==> src/rtl/score_ctrl.sv <==
// Score keeper for a one-button game: press/hold scoring, freeze on game over,
// high-score tracking and a glitch-free sequential BCD converter for the display.
module score_ctrl #(
    parameter int SCORE_MAX   = 255,
    parameter int HOLD_FRAMES = 8
) (
    input  logic       i_clk,
    input  logic       i_rst,
    input  logic       i_frame_tick,
    input  logic       i_move,
    input  logic       i_game_over,
    input  logic       i_restart,
    output logic [7:0] o_score,
    output logic [7:0] o_high_score,
    output logic [3:0] o_hundreds,
    output logic [3:0] o_tens,
    output logic [3:0] o_ones,
    output logic       o_bcd_valid,
    output logic       o_frozen
);

    localparam int              HW        = $clog2(HOLD_FRAMES);
    localparam logic [HW-1:0]   HOLD_LAST = HW'(HOLD_FRAMES - 1);
    localparam logic [7:0]      SCORE_TOP = 8'(SCORE_MAX);

    typedef enum logic {
        ST_RUN    = 1'b0,
        ST_FROZEN = 1'b1
    } game_state_t;

    typedef enum logic [1:0] {
        CV_IDLE  = 2'd0,
        CV_LOAD  = 2'd1,
        CV_SHIFT = 2'd2
    } conv_state_t;

    game_state_t r_game_state;
    game_state_t w_game_next;
    conv_state_t r_conv_state;
    conv_state_t w_conv_next;

    logic [7:0]    r_score;
    logic [7:0]    r_high_score;
    logic [HW-1:0] r_hold;
    logic          r_prev_move;

    logic [7:0]    w_score_next;
    logic [7:0]    w_score_inc;
    logic [HW-1:0] w_hold_next;
    logic          w_score_chg;
    logic          w_play_tick;
    logic          w_freeze_edge;

    logic [7:0]    r_bin;
    logic [11:0]   r_bcd;
    logic [2:0]    r_cnt;
    logic [3:0]    r_hundreds;
    logic [3:0]    r_tens;
    logic [3:0]    r_ones;
    logic          r_bcd_valid;

    logic [11:0]   w_bcd_adj;
    logic [11:0]   w_bcd_step;
    logic [7:0]    w_bin_step;

    // ---------------- game FSM ----------------
    always_ff @(posedge i_clk) begin
        if (i_rst) begin
            r_game_state <= ST_RUN;
        end else begin
            r_game_state <= w_game_next;
        end
    end

    always_comb begin
        w_game_next = r_game_state;
        if (i_restart) begin
            w_game_next = ST_RUN;
        end else if (r_game_state == ST_RUN && i_game_over) begin
            w_game_next = ST_FROZEN;
        end
    end

    always_comb begin
        w_freeze_edge = (r_game_state == ST_RUN) && i_game_over && !i_restart;
        w_play_tick   = (r_game_state == ST_RUN) && i_frame_tick && !i_game_over && !i_restart;
    end

    assign o_frozen = (r_game_state == ST_FROZEN);

    // ---------------- score datapath ----------------
    assign w_score_inc = (r_score == SCORE_TOP) ? r_score : r_score + 8'd1;

    always_comb begin
        w_score_next = r_score;
        w_hold_next  = r_hold;
        if (i_restart) begin
            w_score_next = 8'd0;
            w_hold_next  = '0;
        end else if (w_play_tick) begin
            if (i_move && !r_prev_move) begin
                w_score_next = w_score_inc;
                w_hold_next  = '0;
            end else if (i_move) begin
                if (r_hold == HOLD_LAST) begin
                    w_score_next = w_score_inc;
                    w_hold_next  = '0;
                end else begin
                    w_hold_next = r_hold + HW'(1);
                end
            end else begin
                w_hold_next = '0;
            end
        end
    end

    assign w_score_chg = (w_score_next != r_score);

    always_ff @(posedge i_clk) begin
        if (i_rst) begin
            r_score      <= 8'd0;
            r_high_score <= 8'd0;
            r_hold       <= '0;
            r_prev_move  <= 1'b0;
        end else begin
            r_score <= w_score_next;
            r_hold  <= w_hold_next;
            if (i_frame_tick) begin
                r_prev_move <= i_move;
            end
            if (w_freeze_edge && (r_score > r_high_score)) begin
                r_high_score <= r_score;
            end
        end
    end

    assign o_score      = r_score;
    assign o_high_score = r_high_score;

    // ---------------- BCD converter FSM ----------------
    // Conversion is loaded on the same edge the score changes, so a new score
    // always restarts from LOAD and a stale result can never be published.
    always_ff @(posedge i_clk) begin
        if (i_rst) begin
            r_conv_state <= CV_IDLE;
        end else begin
            r_conv_state <= w_conv_next;
        end
    end

    always_comb begin
        w_conv_next = r_conv_state;
        if (w_score_chg) begin
            w_conv_next = CV_LOAD;
        end else begin
            case (r_conv_state)
                CV_LOAD:  w_conv_next = CV_SHIFT;
                CV_SHIFT: w_conv_next = (r_cnt == 3'd7) ? CV_IDLE : CV_SHIFT;
                default:  w_conv_next = CV_IDLE;
            endcase
        end
    end

    function automatic logic [3:0] add3(input logic [3:0] d);
        return (d >= 4'd5) ? d + 4'd3 : d;
    endfunction

    always_comb begin
        w_bcd_adj  = {add3(r_bcd[11:8]), add3(r_bcd[7:4]), add3(r_bcd[3:0])};
        w_bcd_step = {w_bcd_adj[10:0], r_bin[7]};
        w_bin_step = {r_bin[6:0], 1'b0};
    end

    // Digit outputs only change on the final shift, so they never show a partial value.
    always_ff @(posedge i_clk) begin
        if (i_rst) begin
            r_bin       <= 8'd0;
            r_bcd       <= 12'd0;
            r_cnt       <= 3'd0;
            r_hundreds  <= 4'd0;
            r_tens      <= 4'd0;
            r_ones      <= 4'd0;
            r_bcd_valid <= 1'b1;
        end else if (w_score_chg) begin
            r_bin <= w_score_next;
            r_bcd <= 12'd0;
            r_cnt <= 3'd0;
        end else begin
            case (r_conv_state)
                CV_LOAD: begin
                    r_bcd_valid <= 1'b0;
                    r_cnt       <= 3'd0;
                end
                CV_SHIFT: begin
                    r_bcd <= w_bcd_step;
                    r_bin <= w_bin_step;
                    r_cnt <= r_cnt + 3'd1;
                    if (r_cnt == 3'd7) begin
                        r_hundreds  <= w_bcd_step[11:8];
                        r_tens      <= w_bcd_step[7:4];
                        r_ones      <= w_bcd_step[3:0];
                        r_bcd_valid <= 1'b1;
                    end
                end
                default: begin
                    r_cnt <= 3'd0;
                end
            endcase
        end
    end

    assign o_hundreds  = r_hundreds;
    assign o_tens      = r_tens;
    assign o_ones      = r_ones;
    assign o_bcd_valid = r_bcd_valid;

endmodule

==> config.mk <==
export PLATFORM = ihp-sg13g2
export DESIGN_NAME = score_ctrl
export DESIGN_NICKNAME = d
export VERILOG_FILES = /design/src/rtl/score_ctrl.sv
export SDC_FILE = /design/constraint.sdc
export NUM_CORES = 1
export LEC_CHECK = 0
export ABC_CLOCK_PERIOD_IN_PS = 3100
export BUFFER_PORTS_ARGS = -buffer_cell sg13g2_buf_2
export CELL_PAD_IN_SITES_DETAIL_PLACEMENT = 0
export CELL_PAD_IN_SITES_GLOBAL_PLACEMENT = 1
export CORE_MARGIN = 18
export CORE_UTILIZATION = 51
export DETAILED_ROUTE_END_ITERATION = 16
export GPL_TIMING_DRIVEN = 0
export MAX_ROUTING_LAYER = Metal4
export PLACE_DENSITY = 0.93
export REMOVE_ABC_BUFFERS = 1
export SYNTH_ARGS = -nofsm -noshare
export SYNTH_HDL_FRONTEND = slang
export SYNTH_SLANG_ARGS = --single-unit
==> constraint.sdc <==
create_clock -name i_clk -period 3.1 [get_ports i_clk]
set_input_delay 0.62 -clock i_clk [delete_from_list [all_inputs] [get_ports i_clk]]
set_output_delay 0.62 -clock i_clk [all_outputs]
set_load 0.03 [all_outputs]
==> results of run 1 <==
==> cells by family after synthesis <==
| kind of cell | count (synthesis) | synth area share (%) |
|---|---|---|
| flip-flops | 59 | 50.4 |
| buffers and inverters | 32 | 4.84 |
| AO/OA/AOI/OAI | 66 | 11.0 |
| AND/OR/NAND/NOR | 175 | 26.9 |
| multiplexers | 18 | 5.72 |
| other | 1 | 0.127 |
| XOR/XNOR | 4 | 1.01 |
==> cells in the mapped netlist (all sizes together) (7+ instances only) <==
master / count / area (um2)
nand2b: 13 / 118
buf: 16 / 191
inv: 16 / 87.1
nand3: 9 / 81.6
nor2b: 19 / 172
nand2: 40 / 290
dfrbpq: 59 / 2890
and2: 7 / 63.5
o21ai: 18 / 163
mux2: 18 / 328
nor2: 44 / 327
a21oi: 41 / 372
nor3: 28 / 305
==> stage by stage <==
step,setup WS [ns],utilization [%]
2_1_floorplan,0.947,-
3_3_place_gp,0.322,58.3
3_5_place_dp,0.431,60.2
4_1_cts,0.781,64.1
5_1_grt,0.584,64.1
6_report,0.793,64.1
==> power by group through the flow <==
stage / sequential, mW / combinational (mW) / clock (mW)
after floorplan: 1.05 / 0.0229 / 0
after global placement: 1.05 / 0.0363 / 0
after detailed placement: 1.05 / 0.0413 / 0
after CTS: 1.04 / 0.0413 / 0.632
after global routing: 1.04 / 0.0481 / 0.671
final: 1.04 / 0.0422 / 0.618
==> layer usage <==
metal   global-route usage, %  up-vias  wire, um
Metal1                      -     1449         -
Metal3                   10.8       49      4170
Metal5                      -        -         0
Metal4                      0        0       169
Metal2                   18.5     1142      5250
==> tightest hold or removal path, cell delays in order, from the launching register on <==
cell and delay [ns]:
sg13g2_dfrbpq_1 0.18, sg13g2_nand2_1 0.04, sg13g2_o21ai_1 0.05
==> final cells by class <==
type / instances / area share, %
flip-flops and latches: 59 / 41.8
clock inverters: 5 / 0.394
multi-input cells: 263 / 37.1
clock buffers: 17 / 5.67
tie cells: 59 / 6.20
inverters: 16 / 1.26
repair buffers: 63 / 7.54
==> registers in the layout, summed over array words and instances (netlist names), 2 cells and up <==
name / count
r_bin: 8
o_ones: 4
o_tens: 4
o_high_score: 8
o_score: 8
o_hundreds: 4
r_cnt: 3
r_hold: 3
r_conv_state: 2
r_bcd: 12
==> how the worst max path moves through the flow <==
| stage | cells after the start | endpoint | startpoint |
|---|---|---|---|
| global route | 10 | r_cnt[2] | o_score[1] |
| floorplan | 6 | r_bin[0] | i_restart |
| global placement | 7 | r_cnt[2] | i_restart |
| detailed placement | 10 | r_bin[0] | i_restart |
| CTS | 10 | r_bin[0] | i_restart |
| finish | 10 | r_bin[0] | i_restart |
==> impl_metrics.csv, run 1 <==
group,metric,value,unit
synth,synth-main-ff-cell,"sg13g2_dfrbpq_1",
power,peakVddDrop,3.34,mV
worst_setup_path,critPathMaxFanout,8,
sta,post-route-min-period,2.31,ns
worst_setup_path,path_common_cell,"sg13g2_buf_1",
run,timing.max_cap.violations,0,
power,leakage,269,nW
sta,timing.slew.headroom,77.0,%
worst_setup_path,slowest_delay,0.32,ns
clock_network,clock_tree.htree_level_count,4,
clock_network,bufs_on_longest_clock_path,2,
floorplan,design.portCount,36,
final_layout,insertedDiodeCount,0,
worst_setup_path,critical_path.cell_chain,"buf_2, nor2_2, nand4_1, nor4_2, a221oi_1, buf_1, nand2b_1, buf_1, buf_1, o21ai_1",
power,finalPower,1.70,mW
global_route,track_usage,9.85,%
routing,wire_per_inst,19.9,um
clock_network,num_clock_sinks,59,
clock_network,clkLatencyLatePin,0.34,ns
min_path,worstHoldPathCells,2,
synth,yosys_register_bits,59,
worst_setup_path,timing.critical_path.slowest_stage_cell,"sg13g2_nand4_1",
clock_network,cts-resized-gates,0,
routing,dr.first_iter.drc_count,162,
final_layout,nets,485,
floorplan,floorplan.core_area,0.0108,mm2
power,combPwrFrac,2.5,%
synth,netlist_instances,355,
floorplan,num_rows,27,
final_layout,finalInstanceArea,0.00691,mm2
placed_design,dpl.hpwl,7170,um
sta,grt_setup_unrepaired,"false",
clock_network,clock_root_buffer,"sg13g2_buf_4",
routing,avgViaCountPerCell,5.48,
floorplan,die_area,0.0202,mm2
placed_design,numPlacedInstances,460,
min_path,holdCritStartpoint,"r_bin[0]",
sta,worst_pin_slew,0.577,ns
worst_setup_path,endpoint_kind,"flip-flop",
power,sequentialPowerShare,61.1,%
placed_design,placed_cell_area,0.00649,mm2
global_route,grt_pass1_wl,15700,um
floorplan,floorplan.initialDensity,53.2,%
synth,postSynthAreaPerCell,16.2,um2
final_layout,footprint_of_the_multi_input_gates,0.00256,mm2
global_route,globalRouteOverflowTotal,0,
min_path,min_delay_worst_endpoint,"r_bin[0]",
sta,drv_slew,0,
worst_setup_path,r2r_path_end,"r_cnt[2]",
floorplan,die_width,142,um
clock_network,postCtsSetupRepairBufs,0,
sta,setup_viol,0,
clock_network,total_of_hold_buffers_inserted_after_clock_tree_synthesis,0,
power,cell_internal_power,1.44,mW
synth,synth.yosys.seq_area_share,50.4,%
sta,worst_clock_skew,0.00734,ns
power,swShare,15.2,%
floorplan,tap_cells,0,
worst_setup_path,cp.arrival,2.52,ns
worst_setup_path,worst_path_dominant_cell_family,"simple AND/OR/NAND/NOR gates",
final_layout,post_layout_nonfiller_instances,482,
routing,dr.pass1.iters,4,
floorplan,dieHeight,142,um
power,net_switching_power_figure,0.259,mW
min_path,hp-class,"flip-flop to flip-flop",
final_layout,area_delta_synth_final,20.4,%
run_status,outcome,"finished with violations",
worst_setup_path,critical_path_class,"input port to flip-flop",
sta,fanout_violations,1,
routing,drt-total-wl,9590,um
routing,antenna_violating_nets_post_route,0,
power,p_per_area,246,mW/mm2
placed_design,io_buffers,35,
clock_network,cts-buffers-inserted,17,
synth,yosys.cell_types.count,33,
global_route,grt_start_max_net_pins,17,
worst_setup_path,crit-reg2reg-launch,"o_score[0]",
synth,syn_area,0.00574,mm2
sta,hold_viol_final,0,
sta,final_min_period_over_clock_period,74.4,%
routing,detail_route.drc_violations,0,
sta,timing.fmax,433,MHz
sta,hold_slack,0.302,ns
final_layout,filler_cell_count,588,
global_route,first_global_vias,2641,
worst_setup_path,required,3.31,ns
run_status,failed_checks,"max-fanout violations",
final_layout,most_frequent_cells_in_the_layout,"sg13g2_dfrbpq_1, sg13g2_tiehi, sg13g2_nor2_1",
global_route,antenna_found_initial,0,
worst_setup_path,critical_path_buf_inv_count,4,
worst_setup_path,critPathLaunchType,"input port",
clock_network,tritoncts,"built",
placed_design,place.gp.congestion,0.607,
worst_setup_path,r2r_slack,0.85,ns
power,clock_power_share,36.4,%
final_layout,final-seq-area,0.00289,mm2
routing,via_count,2640,
final_layout,drive_gt1_share,13.1,%
sta,finalSetupTns,0,ns
worst_setup_path,r2r.worst_path.cells,10,
synth,synth.yosys.warnings,1,
clock_network,clk_pin_slew,0.03,ns
Note: power is estimated with default switching activity, not from simulation.
==> run 2: changes to the inputs <==
--- a/config.mk
+++ b/config.mk
@@ -5,16 +5,16 @@
 export SDC_FILE = /design/constraint.sdc
 export NUM_CORES = 1
 export LEC_CHECK = 0
-export ABC_CLOCK_PERIOD_IN_PS = 3100
+export ABC_CLOCK_PERIOD_IN_PS = 1920
 export BUFFER_PORTS_ARGS = -buffer_cell sg13g2_buf_2
 export CELL_PAD_IN_SITES_DETAIL_PLACEMENT = 0
 export CELL_PAD_IN_SITES_GLOBAL_PLACEMENT = 1
 export CORE_MARGIN = 18
-export CORE_UTILIZATION = 51
+export CORE_UTILIZATION = 42
 export DETAILED_ROUTE_END_ITERATION = 16
 export GPL_TIMING_DRIVEN = 0
 export MAX_ROUTING_LAYER = Metal4
-export PLACE_DENSITY = 0.93
+export PLACE_DENSITY = 0.82
 export REMOVE_ABC_BUFFERS = 1
 export SYNTH_ARGS = -nofsm -noshare
 export SYNTH_HDL_FRONTEND = slang
==> constraint.sdc (replaced) <==
create_clock -name i_clk -period 1.92 [get_ports i_clk]
set_input_delay 0.384 -clock i_clk [delete_from_list [all_inputs] [get_ports i_clk]]
set_output_delay 0.384 -clock i_clk [all_outputs]
set_load 0.03 [all_outputs]
==> run 2 against run 1 <==
The flow still finishes with violations (max-fanout violations). Register-to-register slack worse by 0.64 ns. Utilization is 11 points lower. Die area is 16% higher. Final cell count is 1.9% higher. Wire length is 3.9% higher. Critical endpoint is now r_cnt[1].
==> impl_metrics.csv, run 2 (synthesized netlist as in run 1, its figures left out) <==
group,metric,value,unit
worst_setup_path,worst_path_dominant_cell_family,"buffers and inverters",
run_status,failed_checks,"max-fanout violations",
sta,setup_viol,0,
clock_network,bufs_on_longest_clock_path,2,
routing,antenna_violating_nets_post_route,0,
routing,dr.pass1.iters,4,
sta,worst_pin_slew,0.624,ns
final_layout,largest_reg_flops,12,
worst_setup_path,path_common_cell,"sg13g2_buf_2",
placed_design,placed_cell_area,0.00649,mm2
final_layout,drive_gt1_share,15.3,%
worst_setup_path,critical_path_buf_inv_count,4,
power,leakage,415,nW
global_route,grt_pass1_wl,16400,um
clock_network,clkLatencyLatePin,0.34,ns
floorplan,die_width,153,um
power,p_per_area,390,mW/mm2
global_route,track_usage,8.55,%
sta,hold_viol_final,0,
final_layout,final-seq-area,0.00289,mm2
sta,hold_slack,0.238,ns
worst_setup_path,slowest_delay,0.18,ns
power,finalPower,2.74,mW
global_route,grt_start_max_net_pins,17,
floorplan,tap_cells,0,
placed_design,dpl.hpwl,7360,um
placed_design,numPlacedInstances,460,
worst_setup_path,critPathLaunchType,"flip-flop",
global_route,first_global_vias,2786,
sta,finalSetupTns,0,ns
sta,postLayoutSetupSlackWorst,0.213,ns
sta,final_min_period_over_clock_period,88.9,%
min_path,worstHoldPathCells,3,
power,peakVddDrop,4.04,mV
routing,detail_route.drc_violations,0,
sta,fanout_violations,1,
sta,timing.slew.headroom,75.1,%
final_layout,post_layout_nonfiller_instances,491,
worst_setup_path,r2r_slack,0.21,ns
worst_setup_path,critical_path_class,"flip-flop to flip-flop",
worst_setup_path,r2r_path_end,"r_cnt[1]",
placed_design,place.gp.congestion,0.606,
final_layout,filler_cell_count,756,
final_layout,largest_register,"r_bcd",
final_layout,most_frequent_cells_in_the_layout,"sg13g2_dfrbpq_1, sg13g2_tiehi, sg13g2_buf_2",
run,timing.max_cap.violations,0,
final_layout,area_delta_synth_final,22.2,%
worst_setup_path,endpoint_kind,"flip-flop",
clock_network,num_clock_sinks,59,
worst_setup_path,timing.critical_path.slowest_stage_cell,"sg13g2_dfrbpq_1",
placed_design,dpl_worst_slack,-0.553,ns
worst_setup_path,critPathMaxFanout,8,
final_layout,footprint_of_the_multi_input_gates,0.00257,mm2
clock_network,tritoncts,"built",
routing,dr.first_iter.drc_count,152,
min_path,min_delay_worst_endpoint,"r_prev_move",
floorplan,floorplan.core_area,0.0132,mm2
routing,via_count,2652,
worst_setup_path,r2r.worst_path.cells,10,
min_path,holdCritStartpoint,"i_move",
min_path,hp-class,"input port to flip-flop",
final_layout,nets,494,
sta,timing.fmax,586,MHz
worst_setup_path,cp.arrival,1.90,ns
clock_network,cts-buffers-inserted,17,
floorplan,floorplan.initialDensity,43.6,%
global_route,globalRouteOverflowTotal,0,
final_layout,insertedDiodeCount,0,
clock_network,clock_tree.htree_level_count,4,
worst_setup_path,required,2.12,ns
floorplan,dieHeight,153,um
clock_network,clock_root_buffer,"sg13g2_buf_4",
routing,drt-total-wl,9960,um
run_status,outcome,"finished with violations",
sta,worst_clock_skew,0.00807,ns
routing,avgViaCountPerCell,5.40,
floorplan,design.portCount,36,
floorplan,num_rows,30,
global_route,antenna_found_initial,0,
final_layout,finalInstanceArea,0.00701,mm2
floorplan,die_area,0.0234,mm2
worst_setup_path,critical_path.cell_chain,"buf_1, nand3_1, nor3_2, o21ai_1, a221oi_1, buf_4, nand2b_1, buf_2, buf_2, nor3_1",
worst_setup_path,crit-reg2reg-launch,"o_score[2]",
clock_network,clk_pin_slew,0.03,ns
placed_design,io_buffers,35,
final_layout,utilization,53.2,%
routing,wire_per_inst,20.3,um
sta,grt_setup_unrepaired,"false",
sta,drv_slew,0,
sta,post-route-min-period,1.71,ns
run 2: how the worst max path moves through the flow:
stage	from	endpoint	slack, ns	cells after the start
final	o_score[2]	r_cnt[1]	0.21	10
after global routing	o_score[2]	r_cnt[2]	0.02	10
after CTS	o_score[0]	r_cnt[2]	0.02	10
after detailed placement	i_restart	r_bin[0]	-0.55	10
after global placement	o_score[3]	r_cnt[2]	-0.65	6
after floorplan	o_score[3]	r_bin[0]	-0.15	6
run 2: tightest hold or removal path: cells and delay by family:
| family | cells | cell delay (ns) |
|---|---|---|
| AND/OR/NAND/NOR | 1 | 0.03 |
| AO/OA/AOI/OAI | 1 | 0.05 |
| buffers and inverters | 1 | 0.07 |
run 2: what timing repair did:
action,CTS,global route
pin swaps,3,2
setup endpoints to repair,16,17
setup buffers,5,4
gates resized for setup,3,8
hold buffers,0,0
run 2: where the power goes:
group	switching [mW]	internal, mW	total (mW)
logic	0.0512	0.0200	0.0713
clock network	0.357	0.635	0.992
registers	0.00458	1.67	1.67
run 2: final cells by class:
type | count | area share [%]
Clock buffer | 17 | 5.59
Clock inverter | 5 | 0.388
Inverter | 16 | 1.24
Multi-Input combinational cell | 263 | 36.7
Sequential cell | 59 | 41.2
Tie cell | 59 | 6.11
Timing Repair Buffer | 72 | 8.77
run 2: metal layers:
| metal | share of wire (%) | track usage, % | routed length, um |
|---|---|---|---|
| Metal5 | 0 | - | 0 |
| Metal4 | 0.76 | 0 | 76 |
| Metal3 | 44 | 9.68 | 4430 |
| Metal2 | 55 | 15.6 | 5460 |
